**src/rtl/fetch_pkg.sv**
```systemverilog
// Shared types and constants for the instruction-fetch sequencer.
package fetch_pkg;

    typedef enum logic [2:0] {
        S_IDLE = 3'd0,
        S_REQ  = 3'd1,
        S_WAIT = 3'd2,
        S_HOLD = 3'd3,
        S_DROP = 3'd4
    } fetch_state_e;

    localparam int          INST_BYTES       = 4;
    localparam logic [63:0] RESET_PC_DEFAULT = 64'h0;

endpackage

```
**src/rtl/fetch_redirect_mux.sv**
```systemverilog
// Priority select of the fetch redirect: trap/CSR over EXE mispredict over ID jump.
module fetch_redirect_mux #(
    parameter int ADDR_W = 64
) (
    input  logic              trap_valid,
    input  logic [ADDR_W-1:0] trap_pc,
    input  logic              exe_redirect,
    input  logic [ADDR_W-1:0] exe_pc,
    input  logic              id_redirect,
    input  logic [ADDR_W-1:0] id_pc,
    output logic              redir,
    output logic [ADDR_W-1:0] target
);

    always_comb begin
        redir  = trap_valid | exe_redirect | id_redirect;
        target = id_pc;
        if (trap_valid) begin
            target = trap_pc;
        end else if (exe_redirect) begin
            target = exe_pc;
        end
    end

endmodule

```
**src/rtl/if_fetch_ctrl.sv**
```systemverilog
// Instruction-fetch sequencer: owns the fetch PC, one outstanding imem request, stale-drop and ID-stall buffer.
// Define FETCH_PERF_CNT_EN to add saturating perf counters and their output ports.
module if_fetch_ctrl
    import fetch_pkg::*;
#(
    parameter int                ADDR_W   = 64,
    parameter int                INST_W   = 32,
    parameter logic [ADDR_W-1:0] RESET_PC = RESET_PC_DEFAULT[ADDR_W-1:0]
) (
    input  logic              clk,
    input  logic              rst_n,
    input  logic              trap_valid,
    input  logic [ADDR_W-1:0] trap_pc,
    input  logic              exe_redirect,
    input  logic [ADDR_W-1:0] exe_pc,
    input  logic              id_redirect,
    input  logic [ADDR_W-1:0] id_pc,
    output logic              imem_req_valid,
    input  logic              imem_req_ready,
    output logic [ADDR_W-1:0] imem_req_addr,
    input  logic              imem_rsp_valid,
    input  logic [INST_W-1:0] imem_rsp_data,
    output logic              if_valid,
    input  logic              if_ready,
    output logic [INST_W-1:0] if_inst,
    output logic [ADDR_W-1:0] if_pc
`ifdef FETCH_PERF_CNT_EN
    ,
    output logic [63:0]       perf_redirects,
    output logic [63:0]       perf_drops,
    output logic [63:0]       perf_stall_cycles
`endif
);

    fetch_state_e      state;
    logic [ADDR_W-1:0] pc_q;
    logic [ADDR_W-1:0] pc_inc;
    logic [INST_W-1:0] buf_inst;
    logic              redir;
    logic [ADDR_W-1:0] target;

    fetch_redirect_mux #(.ADDR_W(ADDR_W)) u_redirect_mux (
        .trap_valid   (trap_valid),
        .trap_pc      (trap_pc),
        .exe_redirect (exe_redirect),
        .exe_pc       (exe_pc),
        .id_redirect  (id_redirect),
        .id_pc        (id_pc),
        .redir        (redir),
        .target       (target)
    );

    assign pc_inc = pc_q + ADDR_W'(INST_BYTES);

    // Outputs are decoded from state so a response can be handed to ID in its arrival cycle.
    always_comb begin
        imem_req_valid = 1'b0;
        imem_req_addr  = '0;
        if_valid       = 1'b0;
        if_inst        = '0;
        if_pc          = '0;
        case (state)
            S_REQ: begin
                imem_req_valid = ~redir;
                imem_req_addr  = pc_q;
            end
            S_WAIT: begin
                if (imem_rsp_valid && !redir) begin
                    if_valid = 1'b1;
                    if_inst  = imem_rsp_data;
                    if_pc    = pc_q;
                end
            end
            S_HOLD: begin
                if (!redir) begin
                    if_valid = 1'b1;
                    if_inst  = buf_inst;
                    if_pc    = pc_q;
                end
            end
            default: ;
        endcase
    end

    always_ff @(posedge clk or negedge rst_n) begin
        if (!rst_n) begin
            state <= S_IDLE;
            pc_q  <= RESET_PC;
        end else begin
            if (redir) begin
                pc_q <= target;
            end else if (if_valid && if_ready) begin
                pc_q <= pc_inc;
            end
            case (state)
                S_IDLE: state <= S_REQ;
                S_REQ: begin
                    if (!redir && imem_req_ready) state <= S_WAIT;
                end
                S_WAIT: begin
                    if (imem_rsp_valid) begin
                        state <= (redir || if_ready) ? S_REQ : S_HOLD;
                    end else if (redir) begin
                        state <= S_DROP;
                    end
                end
                S_HOLD: begin
                    if (redir || if_ready) state <= S_REQ;
                end
                S_DROP: begin
                    if (imem_rsp_valid) state <= S_REQ;
                end
                default: state <= S_IDLE;
            endcase
        end
    end

    // Data-only register: its contents matter only while state is S_HOLD.
    always_ff @(posedge clk) begin
        if (state == S_WAIT && imem_rsp_valid && !redir && !if_ready) begin
            buf_inst <= imem_rsp_data;
        end
    end

`ifdef FETCH_PERF_CNT_EN
    function automatic logic [63:0] sat_inc(input logic [63:0] v);
        return (&v) ? v : v + 64'd1;
    endfunction

    always_ff @(posedge clk or negedge rst_n) begin
        if (!rst_n) begin
            perf_redirects    <= '0;
            perf_drops        <= '0;
            perf_stall_cycles <= '0;
        end else begin
            if (redir) perf_redirects <= sat_inc(perf_redirects);
            if (imem_rsp_valid && ((state == S_WAIT && redir) || state == S_DROP)) begin
                perf_drops <= sat_inc(perf_drops);
            end
            if (state == S_HOLD && !if_ready) perf_stall_cycles <= sat_inc(perf_stall_cycles);
        end
    end
`endif

endmodule

```
**config.mk**
```make
export PLATFORM = asap7
export DESIGN_NAME = if_fetch_ctrl
export DESIGN_NICKNAME = d
export VERILOG_FILES = /design/src/rtl/fetch_pkg.sv /design/src/rtl/fetch_redirect_mux.sv /design/src/rtl/if_fetch_ctrl.sv
export SDC_FILE = /design/constraint.sdc
export NUM_CORES = 1
export LEC_CHECK = 0
export ABC_AREA = 0
export BUFFER_PORTS_ARGS = -buffer_cell BUFx2_ASAP7_75t_R
export CELL_PAD_IN_SITES_DETAIL_PLACEMENT = 1
export CELL_PAD_IN_SITES_GLOBAL_PLACEMENT = 1
export CORE_MARGIN = 3
export CORE_UTILIZATION = 37
export CORNER = TC
export CTS_CLUSTER_SIZE = 14
export DETAILED_ROUTE_END_ITERATION = 10
export GPL_TIMING_DRIVEN = 0
export PLACE_DENSITY = 0.89
export RECOVER_POWER = 50
export SETUP_SLACK_MARGIN = 20.0
export SLEW_MARGIN = 20
export SYNTH_ARGS = -nofsm -noshare
export SYNTH_HDL_FRONTEND = slang
export SYNTH_SLANG_ARGS = --single-unit
```
**constraint.sdc**
```tcl
# times in ps, capacitances in fF
create_clock -name clk -period 455 [get_ports clk]
set_clock_uncertainty 5 [all_clocks]
set_input_delay 22.75 -clock clk [delete_from_list [all_inputs] [get_ports clk]]
set_output_delay 22.75 -clock clk [all_outputs]
set_load 5 [all_outputs]
```
==> Yosys cells after proc, flatten, opt, wreduce, memory -nomap -nowiden <==
Index checks and enable logic that the tools add are counted.
{ "word_totals": {"n_memories": 0, "mem_bits_rw": 0, "ff_bits": 99, "mem_bits_ro": 0, "in_bits": 232, "latchBits": 0} }
{ "op_classes": {"n_mux": 22, "n_reduce_logical": 12, "eq_ne": 8, "magnitude_cmp": 0, "shift": 0, "n_addsub": 1, "mul": 0, "div_mod_pow": 0, "bitwise": 3} }
{ "ops": {"columns": ["cell", "n"], "rows": [
  ["64-bit 2-to-1 mux", 7],
  ["64-bit one-hot mux with 2 select lines", 1],
  ["64-bit by 3-bit adder with 64-bit output, second input constant", 1],
  ["32-bit 2-to-1 mux", 2],
  ["32-bit one-hot mux with 2 select lines", 1],
  ["3-bit 2-to-1 mux", 5],
  ["3-bit one-hot mux with 5 select lines", 1],
  ["3-bit by 2-bit equality test with 1-bit output, second input constant", 2],
  ["1-bit logical AND", 6],
  ["2-bit != test, second input constant", 3],
  ["4-bit AND reduction", 1],
  ["3-bit by 1-bit equality test with 1-bit output, second input constant", 1],
  ["3-bit equality test, second input constant", 1],
  ["3-bit zero test", 1],
  ["1-bit 2-to-1 mux", 3],
  ["3-bit != test, second input constant", 1],
  ["1-bit zero test", 2],
  ["2-bit 2-to-1 mux", 1],
  ["1-bit bitwise OR", 2],
  ["1-bit one-hot mux with 2 select lines", 1],
  ["2-bit nonzero test", 1],
  ["1-bit logical OR", 1],
  ["1-bit inverter", 1]
]} }

==> Depth between registers and ports, before layout <==
Gate-level depths: netlist of the first run.
{ "depth": {"ltp_word": 9, "depth_mapped": 10} }

==> By module <==
Synthesis of the first run repeated with hierarchy kept, for this count alone.
{ "unflattened": {"cells_unflattened": 1222, "hier_area_um2": 140.930} }
{ "modules_own_cells": {"columns": ["mod", "area_each_um2", "seq_area_each_um2", "cells_per_inst", "instances"], "rows": [
  ["if_fetch_ctrl", 115.240, 34.730, 937, 1],
  ["fetch_redirect_mux", 25.690, 0.000, 285, 1]
]} }

==> Worst setup path before layout of the first run <==
OpenSTA, ideal clock, no wires.
{ "synth_path": {"path_type": "register -> register", "from": "reg pc_q[3]", "to": "reg pc_q[55]", "slack_ps": 70.8, "t_arrival_ps": 351.1, "stages_incl_launch_ff": 8, "path_cell_list": "DFFASRHQNx1 OR5x1 OR4x1 OR3x1 BUFx3 OR4x1 OA211x2 AOI211x1"} }
{ "synth_between": {"elab_chain_cells": 3} }
{ "synth_rtl": {"columns": ["item", "line_no", "rtl"], "rows": [
  ["start: declaration", "if_fetch_ctrl.sv:36", "logic [ADDR_W-1:0] pc_q;"],
  ["start signal: assignment", "if_fetch_ctrl.sv:91", "pc_q <= target;"],
  ["start signal: assignment", "if_fetch_ctrl.sv:93", "pc_q <= pc_inc;"],
  ["64-bit by 3-bit adder with 64-bit output", "if_fetch_ctrl.sv:53", "assign pc_inc = pc_q + ADDR_W'(INST_BYTES);"],
  ["64-bit 2-to-1 mux", "if_fetch_ctrl.sv:92", "end else if (if_valid && if_ready) begin"],
  ["64-bit 2-to-1 mux", "if_fetch_ctrl.sv:90", "if (redir) begin"]
]} }
Every way passes these cells. The select of a mux whose other input is x is not followed.
A chain may end at the register's enable or synchronous reset.

==> Final worst setup path of the first run <==
Same ends and word-level chain as after synthesis.

==> impl_summary.txt, run 1 <==
----------------------------------------------------
[Logic synthesis]
  Synthesis warning total ... 1
  Dominant cells by area after synthesis ... DFFASRHQNx1 (21%), NOR2x1 (12%), DFFHQNx1 (7.8%)
  Post-synth design cell area ... 119 um^2
  Avg Cell Area, Syn ... 0.120 um^2
  Cell type with the highest aggregate area in the netlist ... DFFASRHQNx1
  #FFs+latches synth ... 99
  Count of mapped cells out of synthesis ... 993
  Count of unique library cells instantiated by Yosys ... 33
  Fraction of the yosys area taken by sequential cells ... 0.291
  Synth top area share ... 0.213

[STA]
  Post-route clock period utilization ... 0.967
  Unrepaired setup endpoints after global routing ... no
  Total setup violations reported at the end of the flow ... 0
  Final hold viol count ... 0
  Actual transition at the worst max-transition pin ... 285 ps
  Post-Route Hold Slack ... 1.07 ps
  Peak clock frequency supported by timing ... 2270 MHz
  Final critical-path setup slack ... 15.2 ps
  Worst slew slack as a fraction of its limit ... 0.109
  Count of final max-slew check failures ... 0
  Setup tns final ... 0 ps
  Crit path time final ... 440 ps

[CTS]
  CTS HTree Levels ... 3
  Max Root-Sink Buffers ... 2
  CTS Buf Count ... 9
  Clock root buffer master ... BUFx4
  Clock latency reported for the late side of the worst-skew pair ... 73 ps
  Clock slew at the register clock pins of the worst setup and hold paths ... 34 ps
  Post-cts sizing count ... 0
  Clock tree sinks ... 99
  TritonCTS clock tree ... done

[Run status]
  Outcome ... completed

[Routing]
  Post-route antenna net violation count ... 0
  Total length of routed wires ... 6340 um
  1st-iter DRT viols ... 398
  Wirelength per Cell ... 3.52 um
  Number of DRC violations after detailed routing ... 0
  Total via count in the routed design ... 14300
  Router iterations before antenna repair ... 4
  Mean number of vias per cell ... 7.95

[Place]
  Number of buffers added on ports ... 392
  DP Wirelength ... 4760 um
  Worst slack, placed ... 33.9 ps
  Routability Congestion ... 0.637
  Cell count after placement ... 1581

[Critical path]
  Worst Setup End Kind ... flop
  CP required ... 502 ps
  Most frequent CP cell ... OR4x1
  Number of buffer and inverter instances along the worst setup path ... 1
  Slowest cell on crit path ... DFFASRHQNx1
  Startpoint type of the worst setup path ... flop
  Largest delay contributor family on the critical path ... simple AND/OR/NAND/NOR gates
  Slowest stage delay, CP ... 90 ps
  Chain of cells forming the critical path ... OR5x1 > OR4x1 > OR3x1 > BUFx2 > OR4x1 > OA211x2 > AOI211x1
  Crit path DAT ... 487 ps
  CP Max Fanout ... 10
  Setup CP Type ... reg -> reg

[Global routing]
  Vias in the first global route ... 13100
  First-pass GRT wire length ... 8680 um
  Overall track demand over capacity in global routing ... 0.125
  Residual overflow from global routing ... 0
  Pin count of the biggest net entering global routing ... 59

[Run]
  Max-cap check violation count ... 0

[Floorplan]
  Die area ... 574 um^2
  # IOs ... 394
  Vertical die dimension ... 24.0 um
  Horizontal extent of the die ... 24.0 um
  Initial core utilization ... 0.380
  Number of placement rows ... 65
  Floorplan core area ... 315 um^2

[Cells and area]
  Area growth from synthesis to layout ... 44.3%
  Final Non-Filler Cells ... 1802
  Storage cell area ... 34.7 um^2
  Multi-input logic area ... 73.4 um^2
  Leading cell types in the layout, fill and taps excluded ... BUFx2 (701), NOR2x1 (161), AO21x1 (96), INVx1 (76)
  Fill cell total of the finished layout ... 2557
  Proportion of layout cells with a drive suffix above 1 ... 0.515
  Most common cell after layout, fill and taps aside ... BUFx2
  Total number of nets in the final design ... 1899
  Number of inserted diodes ... 0

[Worst hold path]
  Class of the tightest hold or removal check ... in -> reg

[Power]
  Worst VDD drop ... 2.29 mV
  Total power divided by cell area ... 7650 nW/um^2
  Leakage Power ... 138 nW

----------------------------------------------------
-- cell type report --
| type | instances | share of cell area |
|---|---|---|
| multi-input combinational | 710 | 0.426 |
| clock inverter | 6 | 0.00770 |
| tie | 67 | 0.0170 |
| timing repair buffer | 597 | 0.253 |
| clock buffer | 10 | 0.00787 |
| buffer | 107 | 0.0458 |
| sequential | 99 | 0.202 |
| inverter | 76 | 0.0193 |
| tap | 130 | 0.0220 |
-- logic make-up (layout without fill, tap and decap cells) --
kind of cell / after synthesis / after routing / synth area share
simple gates: 375 / 375 / 0.289
compound gates: 314 / 314 / 0.297
other cells: 1 / 67 / 0.000366
xor+xnor: 21 / 21 / 0.0282
flops: 99 / 99 / 0.291
buf+inv: 183 / 796 / 0.0941
-- worst min-delay path: stages --
cell	delay, ps
BUFx2	16
BUFx2	18
OAI21x1	12
AO21x1	19
AOI21x1	9
-- routing by layer --
layer  vias up  share of wire  wire length [um]  GRT usage
M5           5           0.10               655     0.0770
M7           -              0                 0          0
M2        7587           0.29              1850      0.230
M4         364           0.15               951     0.0592
M6           2        0.00016                 1          0
M1        4864              -                 -          -
M3        1496           0.45              2880      0.245
-- path summary, 6_finish.rpt --
check                                         to                  start  cells past startpoint  slack (ps)
max                         pc_q[55]$_DFFE_PN0P_    pc_q[3]$_DFFE_PN0P_                      7          15
min                         pc_q[36]$_DFFE_PN0P_            trap_pc[36]                      5           1
max reg2reg                 pc_q[55]$_DFFE_PN0P_    pc_q[3]$_DFFE_PN0P_                      7          15
min reg2reg                buf_inst[5]$_DFFE_PP_  buf_inst[5]$_DFFE_PP_                      2          69
max in group asynchronous   pc_q[35]$_DFFE_PN0P_                  rst_n                      4         306
min in group asynchronous   pc_q[50]$_DFFE_PN0P_                  rst_n                      3          30
-- flip-flops by register name, indices dropped and copies added (netlist names) --
| register | flops |
|---|---|
| pc_q | 64 |
| buf_inst | 32 |
| state | 3 |
-- through the flow --
stage                     cell area [um^2]  power [W]  utilization
after floorplan                        122   0.000869            -
after global placement                 155    0.00106        0.492
after detailed placement               155    0.00107        0.492
after CTS                              172    0.00130        0.546
after global routing                   172    0.00135        0.548
final                                  172    0.00132        0.548
-- Yosys cell counts (all sizes together) --
cell type	n
AOI221	1
AOI22	8
OA22	2
AND5	1
OR3	37
NOR2	161
DFFASRHQN	67
AND4	3
OR5	18
DFFHQN	32
BUF	107
NAND2	12
OA21	40
AOI21	11
INV	76
AO32	34
AO21	96
OAI22	1
XOR2	17
AO211	1
OA211	28
AND2	22
TIEHI	1
AO221	54
NOR3	4
AND3	34
OAI21	35
XNOR2	4
OR2	27
AOI211	3
OR4	56
-- timing repair --
action                                  in CTS  in global routing
endpoints found under the setup margin       0                  2
endpoints found under the hold margin      160                  5
setup buffers                                0                  1
hold buffers                               199                  5
-- where the power goes --
group | internal (W) | leakage, nW | switching [W]
Clock | 0.0000684 | 2.75 | 0.000108
Sequential | 0.000326 | 18.9 | 0.0000612
Combinational | 0.000305 | 116 | 0.000448
(Power assumes the default switching activity.)
==> run 2, diff against run 1 <==
--- a/config.mk
+++ b/config.mk
@@ -7,7 +7,7 @@
 export LEC_CHECK = 0
 export ABC_AREA = 0
 export BUFFER_PORTS_ARGS = -buffer_cell BUFx2_ASAP7_75t_R
-export CELL_PAD_IN_SITES_DETAIL_PLACEMENT = 1
+export CELL_PAD_IN_SITES_DETAIL_PLACEMENT = 0
 export CELL_PAD_IN_SITES_GLOBAL_PLACEMENT = 1
 export CORE_MARGIN = 3
 export CORE_UTILIZATION = 37
==> impl_summary.txt, run 2 (synthesis gave the netlist of run 1 again) <==
----------------------------------------------------
[Run status]
  Outcome ... completed (unchanged)

[Power]
  Leakage Power ... 138 nW (about the same)
  Total power divided by cell area ... 7400 nW/um^2 (was 7650 nW/um^2)
  Worst VDD drop ... 2.40 mV (was 2.29 mV)
  Net Sw Frac ... 0.467 (was 0.469)
  Proportion of power drawn by combinational gates ... 0.579 (was 0.572)
  Internal power contribution ... 0.000678 W (was 0.000699 W)
  Relative contribution of the clock network to total power ... 0.119 (was 0.134)
  Sequential share of power ... 0.302 (was 0.294)
  Net Sw Power ... 0.000594 W (was 0.000618 W)

[Routing]
  Wirelength per Cell ... 3.17 um (was 3.52 um)
  1st-iter DRT viols ... 422 (was 398)
  Total via count in the routed design ... 13800 (was 14300)
  Mean number of vias per cell ... 7.63 (was 7.95)
  Total length of routed wires ... 5750 um (was 6340 um)
  Post-route antenna net violation count ... 0 (unchanged)
  Router iterations before antenna repair ... 4 (unchanged)
  Routed length on M3 ... 2500 um (was 2880 um)
  M2 wire length ... 1750 um (was 1850 um)
  Length of routed M4 wiring ... 915 um (was 951 um)
  Number of DRC violations after detailed routing ... 0 (unchanged)

[Critical path]
  Startpoint type of the worst setup path ... flop (unchanged)
  CP required ... 500 ps (was 502 ps)
  Count of cells along the worst register-to-register path ... 7 (unchanged)
  Reg-to-reg setup timing slack ... 18 ps (was 15 ps)
  Crit path DAT ... 482 ps (was 487 ps)
  Worst Setup End Kind ... flop (unchanged)
  CP Max Fanout ... 10 (unchanged)
  End of the worst register-to-register path ... pc_q[55]$_DFFE_PN0P_ (unchanged)
  Setup CP Type ... reg -> reg (unchanged)
  Worst r2r src ... pc_q[3]$_DFFE_PN0P_ (unchanged)

[Cells and area]
  Number of inserted diodes ... 0 (unchanged)
  Most common cell after layout, fill and taps aside ... BUFx2 (unchanged)
  Fill cell total of the finished layout ... 1769 (was 2557)
  Total number of nets in the final design ... 1910 (was 1899)
  Area growth from synthesis to layout ... 44.1% (was 44.3%)
  Proportion of layout cells with a drive suffix above 1 ... 0.518 (was 0.515)
  Leading cell types in the layout, fill and taps excluded ... BUFx2 (714), NOR2x1 (161), AO21x1 (96), INVx1 (76) (was BUFx2 (701), NOR2x1 (161), AO21x1 (96), INVx1 (76))
  Largest register FFs ... 64 (unchanged)
  Reg with most FFs ... pc_q (unchanged)
  Biggest registers after layout ... pc_q x64, buf_inst x32, state x3 (unchanged)

[STA]
  Actual transition at the worst max-transition pin ... 258 ps (was 285 ps)
  Final hold viol count ... 0 (unchanged)
  Crit path time final ... 437 ps (was 440 ps)
  Peak clock frequency supported by timing ... 2290 MHz (was 2270 MHz)
  Count of final max-slew check failures ... 0 (unchanged)
  Final critical-path setup slack ... 18.3 ps (was 15.2 ps)
  Post-route clock period utilization ... 0.960 (was 0.967)
  Unrepaired setup endpoints after global routing ... no (unchanged)
  Post-Route Hold Slack ... 2.81 ps (was 1.07 ps)
  Setup tns final ... 0 ps (unchanged)
  Total setup violations reported at the end of the flow ... 0 (unchanged)
  Worst slew slack as a fraction of its limit ... 0.195 (was 0.109)

[Place]
  Worst slack, placed ... 33.6 ps (was 33.9 ps)
  Routability Congestion ... 0.637 (unchanged)
  DP Wirelength ... 4580 um (was 4760 um)
  Number of buffers added on ports ... 392 (unchanged)

[CTS]
  Max Root-Sink Buffers ... 2 (unchanged)
  TritonCTS clock tree ... done (unchanged)
  Clock slew at the register clock pins of the worst setup and hold paths ... 35 ps (was 34 ps)
  Clock latency reported for the late side of the worst-skew pair ... 72 ps (was 73 ps)
  CTS Buf Count ... 9 (unchanged)
  Clock root buffer master ... BUFx4 (unchanged)
  CTS HTree Levels ... 3 (unchanged)
  Clock tree sinks ... 99 (unchanged)

[Floorplan]
  # IOs ... 394 (unchanged)
  Die area ... 574 um^2 (unchanged)
  Floorplan core area ... 315 um^2 (unchanged)
  Horizontal extent of the die ... 24.0 um (unchanged)
  Vertical die dimension ... 24.0 um (unchanged)
  Number of placement rows ... 65 (unchanged)
  Initial core utilization ... 0.380 (unchanged)

[Worst hold path]
  Startpoint of the most critical hold path ... trap_pc[49] (was trap_pc[36])
  Hold path cells ... 5 (unchanged)
  Sink of the worst hold path ... pc_q[49]$_DFFE_PN0P_ (was pc_q[36]$_DFFE_PN0P_)
  Class of the tightest hold or removal check ... in -> reg (unchanged)

[Global routing]
  Pin count of the biggest net entering global routing ... 53 (was 59)
  Overall track demand over capacity in global routing ... 0.113 (was 0.125)
  Residual overflow from global routing ... 0 (unchanged)
  First-pass GRT wire length ... 7840 um (was 8680 um)
  Vias in the first global route ... 12000 (was 13100)

[Run]
  Max-cap check violation count ... 0 (unchanged)

----------------------------------------------------
## run 2: worst max path at each step
stage                            to                start
5_1_grt        pc_q[55]$_DFFE_PN0P_  pc_q[3]$_DFFE_PN0P_
3_3_place_gp   pc_q[62]$_DFFE_PN0P_  pc_q[5]$_DFFE_PN0P_
6_report       pc_q[55]$_DFFE_PN0P_  pc_q[3]$_DFFE_PN0P_
4_1_cts        pc_q[62]$_DFFE_PN0P_  pc_q[3]$_DFFE_PN0P_
2_1_floorplan  pc_q[55]$_DFFE_PN0P_  pc_q[3]$_DFFE_PN0P_
3_5_place_dp   pc_q[62]$_DFFE_PN0P_  pc_q[5]$_DFFE_PN0P_
## run 2: power groups by stage
stage	clock network [W]	logic, W	registers (W)
2_1_floorplan	0	0.000486	0.000383
3_3_place_gp	0	0.000666	0.000391
3_5_place_dp	0	0.000671	0.000391
4_1_cts	0.000152	0.000733	0.000383
5_1_grt	0.000161	0.000765	0.000388
6_report	0.000152	0.000736	0.000385
## run 2: what timing repair did
item                                   in CTS  in global routing
setup buffers                               0                  0
resized for setup                           0                  0
hold buffers                              201                 15
endpoints found under the hold margin     161                 12
## run 2: area by class of cell
cell class,count,area (um^2),area share
multi-input combinational,710,73.4,0.427
inverter,76,3.32,0.0193
tie,67,2.93,0.0170
clock buffer,10,0.991,0.00576
timing repair buffer,608,44.3,0.258
buffer,107,7.89,0.0458
sequential,99,34.7,0.202
tap,130,3.79,0.0220
clock inverter,6,0.700,0.00407
## run 2: routing by layer
metal  global-route usage  share of wire
M2                  0.223           0.30
M3                  0.210           0.43
M4                 0.0510           0.16
M5                 0.0697           0.10
M6                      0        0.00052
M7                0.00136         0.0014
## run 2: stage by stage
step | power, W | cells | utilization | area [um^2]
floorplan | 0.000869 | 1059 | - | 122
global placement | 0.00106 | 1581 | 0.492 | 155
detailed placement | 0.00106 | 1581 | 0.492 | 155
CTS | 0.00127 | 1798 | 0.544 | 171
global route | 0.00131 | 1813 | 0.547 | 172
finish | 0.00127 | 1813 | 0.547 | 172
## run 2: critical path, stage by stage (launching register included)
cell and delay, ps:
DFFASRHQNx1 90, OR5x1 73, OR4x1 61, OR3x1 42, BUFx2 38, OR4x1 51, OA211x2 38, AOI211x1 15
==> run 3, diff against run 2 <==
--- a/config.mk
+++ b/config.mk
@@ -15,6 +15,7 @@
 export CTS_CLUSTER_SIZE = 14
 export DETAILED_ROUTE_END_ITERATION = 10
 export GPL_TIMING_DRIVEN = 0
+export MAX_ROUTING_LAYER = M5
 export PLACE_DENSITY = 0.89
 export RECOVER_POWER = 50
 export SETUP_SLACK_MARGIN = 20.0
==> impl_summary.txt, run 3 (synthesis gave the netlist of run 1 again) <==
----------------------------------------------------
[STA]
  Peak clock frequency supported by timing ... 2270 MHz (was 2290 MHz)
  Unrepaired setup endpoints after global routing ... no (unchanged)
  Post-Route Hold Slack ... 2.94 ps (was 2.81 ps)
  Count of final max-slew check failures ... 0 (unchanged)
  Setup tns final ... 0 ps (unchanged)
  Final hold viol count ... 0 (unchanged)
  Total setup violations reported at the end of the flow ... 0 (unchanged)
  Actual transition at the worst max-transition pin ... 254 ps (was 258 ps)
  Post-route clock period utilization ... 0.968 (was 0.960)
  Crit path time final ... 440 ps (was 437 ps)
  Worst slew slack as a fraction of its limit ... 0.207 (was 0.195)

[Power]
  Leakage Power ... 138 nW (unchanged)
  Sequential share of power ... 0.302 (about the same)
  Total power divided by cell area ... 7400 nW/um^2 (about the same)
  Net Sw Power ... 0.000595 W (was 0.000594 W)
  Worst VDD drop ... 2.40 mV (about the same)
  Net Sw Frac ... 0.468 (was 0.467)
  Internal power contribution ... 0.000678 W (about the same)
  Relative contribution of the clock network to total power ... 0.119 (about the same)
  Proportion of power drawn by combinational gates ... 0.579 (about the same)

[Critical path]
  Startpoint type of the worst setup path ... flop (unchanged)
  Slowest stage delay, CP ... 90 ps (about the same)
  Crit path DAT ... 503 ps (was 482 ps)
  Number of buffer and inverter instances along the worst setup path ... 1 (unchanged)
  Worst Setup End Kind ... flop (unchanged)
  Slowest cell on crit path ... DFFASRHQNx1 (unchanged)
  CP Max Fanout ... 10 (unchanged)
  Setup CP Type ... reg -> reg (unchanged)
  CP required ... 518 ps (was 500 ps)
  Chain of cells forming the critical path ... OR5x1 > OR4x1 > BUFx2 > OR4x1 > OR5x1 > OA21x2 > OA22x2 (was OR5x1 > OR4x1 > OR3x1 > BUFx2 > OR4x1 > OA211x2 > AOI211x1)
  Largest delay contributor family on the critical path ... simple AND/OR/NAND/NOR gates (unchanged)

[Floorplan]
  Die area ... 574 um^2 (unchanged)
  Initial core utilization ... 0.380 (unchanged)
  Horizontal extent of the die ... 24.0 um (unchanged)
  Vertical die dimension ... 24.0 um (unchanged)
  Number of placement rows ... 65 (unchanged)
  # IOs ... 394 (unchanged)
  Floorplan core area ... 315 um^2 (unchanged)

[Cells and area]
  Layout Cell Area excl Fill ... 172 um^2 (unchanged)
  Proportion of layout cells with a drive suffix above 1 ... 0.518 (unchanged)
  Number of inserted diodes ... 0 (unchanged)
  Reg with most FFs ... pc_q (unchanged)
  Leading cell types in the layout, fill and taps excluded ... BUFx2 (714), NOR2x1 (161), AO21x1 (96), INVx1 (76) (unchanged)
  Fill cell total of the finished layout ... 1769 (unchanged)
  Most common cell after layout, fill and taps aside ... BUFx2 (unchanged)
  Largest register FFs ... 64 (unchanged)
  Area growth from synthesis to layout ... 44.1% (unchanged)
  Total number of nets in the final design ... 1910 (unchanged)
  Multi-input logic area ... 73.4 um^2 (unchanged)
  Biggest registers after layout ... pc_q x64, buf_inst x32, state x3 (unchanged)
  Storage cell area ... 34.7 um^2 (unchanged)

[Place]
  Post-place instance area ... 155 um^2 (unchanged)
  Routability Congestion ... 0.713 (was 0.637)
  DP Wirelength ... 4580 um (unchanged)
  Number of buffers added on ports ... 392 (unchanged)

[CTS]
  Clock tree sinks ... 99 (unchanged)
  Clock root buffer master ... BUFx4 (unchanged)
  Clock latency reported for the late side of the worst-skew pair ... 72 ps (about the same)
  TritonCTS clock tree ... done (unchanged)
  CTS HTree Levels ... 3 (unchanged)
  CTS Buf Count ... 9 (unchanged)
  Count of buffers added by post-CTS timing repair for setup ... 0 (unchanged)
  Clock slew at the register clock pins of the worst setup and hold paths ... 34 ps (was 35 ps)
  Max Root-Sink Buffers ... 2 (unchanged)

[Global routing]
  Vias in the first global route ... 11900 (was 12000)
  First-pass GRT wire length ... 7870 um (was 7840 um)
  Overall track demand over capacity in global routing ... 0.146 (was 0.113)
  Residual overflow from global routing ... 0 (unchanged)
  Pin count of the biggest net entering global routing ... 53 (unchanged)

[Routing]
  Router iterations before antenna repair ... 4 (unchanged)
  Mean number of vias per cell ... 7.65 (was 7.63)
  1st-iter DRT viols ... 437 (was 422)
  Total length of routed wires ... 5770 um (was 5750 um)
  Number of DRC violations after detailed routing ... 0 (unchanged)
  Wirelength per Cell ... 3.18 um (was 3.17 um)
  Total via count in the routed design ... 13900 (was 13800)
  Post-route antenna net violation count ... 0 (unchanged)

[Run]
  Max-cap check violation count ... 0 (unchanged)

[Run status]
  Outcome ... completed (unchanged)

[Worst hold path]
  Class of the tightest hold or removal check ... in -> reg (unchanged)

----------------------------------------------------
run 3: metal layers:
layer	global-route usage	wire length, um	part of all wire
M7	-	0	0
M6	-	0	0
M5	0.0572	502	0.087
M4	0.0416	842	0.15
M3	0.219	2590	0.45
M2	0.232	1840	0.32
run 3: power by group through the flow:
stage	sequential [W]	clock [W]	combinational [W]
after CTS	0.000383	0.000152	0.000733
after detailed placement	0.000391	0	0.000671
final	0.000384	0.000152	0.000737
after global routing	0.000388	0.000161	0.000765
after floorplan	0.000383	0	0.000486
after global placement	0.000391	0	0.000666
run 3: final timing paths:
path,slack (ps),end,cells past startpoint,from
worst max-delay path,15,pc_q[62]$_DFFE_PN0P_,7,pc_q[3]$_DFFE_PN0P_
min in group asynchronous,25,pc_q[50]$_DFFE_PN0P_,3,rst_n
worst min-delay path,3,pc_q[49]$_DFFE_PN0P_,5,trap_pc[49]
worst max register to register,15,pc_q[62]$_DFFE_PN0P_,7,pc_q[3]$_DFFE_PN0P_
worst min register to register,68,pc_q[59]$_DFFE_PN0P_,1,pc_q[59]$_DFFE_PN0P_
max in group asynchronous,305,pc_q[43]$_DFFE_PN0P_,4,rst_n
run 3: worst reg2reg max path, delay by kind of cell (launching register included):
| kind | cells | stage delay (ps) |
|---|---|---|
| AOI/OAI and AO/OA | 2 | 57 |
| buffers and inverters | 1 | 34 |
| and+or+nand+nor | 4 | 252 |
| DFF | 1 | 90 |
run 3: layout make-up:
cell class | count | area share
buffer | 107 | 0.0458
clock buffer | 10 | 0.00576
clock inverter | 6 | 0.00407
inverter | 76 | 0.0193
multi-input combinational | 710 | 0.427
sequential | 99 | 0.202
tap | 130 | 0.0220
tie | 67 | 0.0170
timing repair buffer | 608 | 0.258
run 3: stage by stage:
stage / worst slack, ps / util / power, W / cells
after global placement: 36.9 / 0.492 / 0.00106 / 1581
after global routing: 12.0 / 0.547 / 0.00131 / 1813
final: 14.5 / 0.547 / 0.00127 / 1813
after detailed placement: 33.6 / 0.492 / 0.00106 / 1581
after floorplan: 70.8 / - / 0.000869 / 1059
after CTS: 31.2 / 0.544 / 0.00127 / 1798
run 3: repair_timing:
item                      in CTS  in global routing
hold buffers                 201                 15
hold endpoints to repair     161                 12
gates resized for setup        0                  0
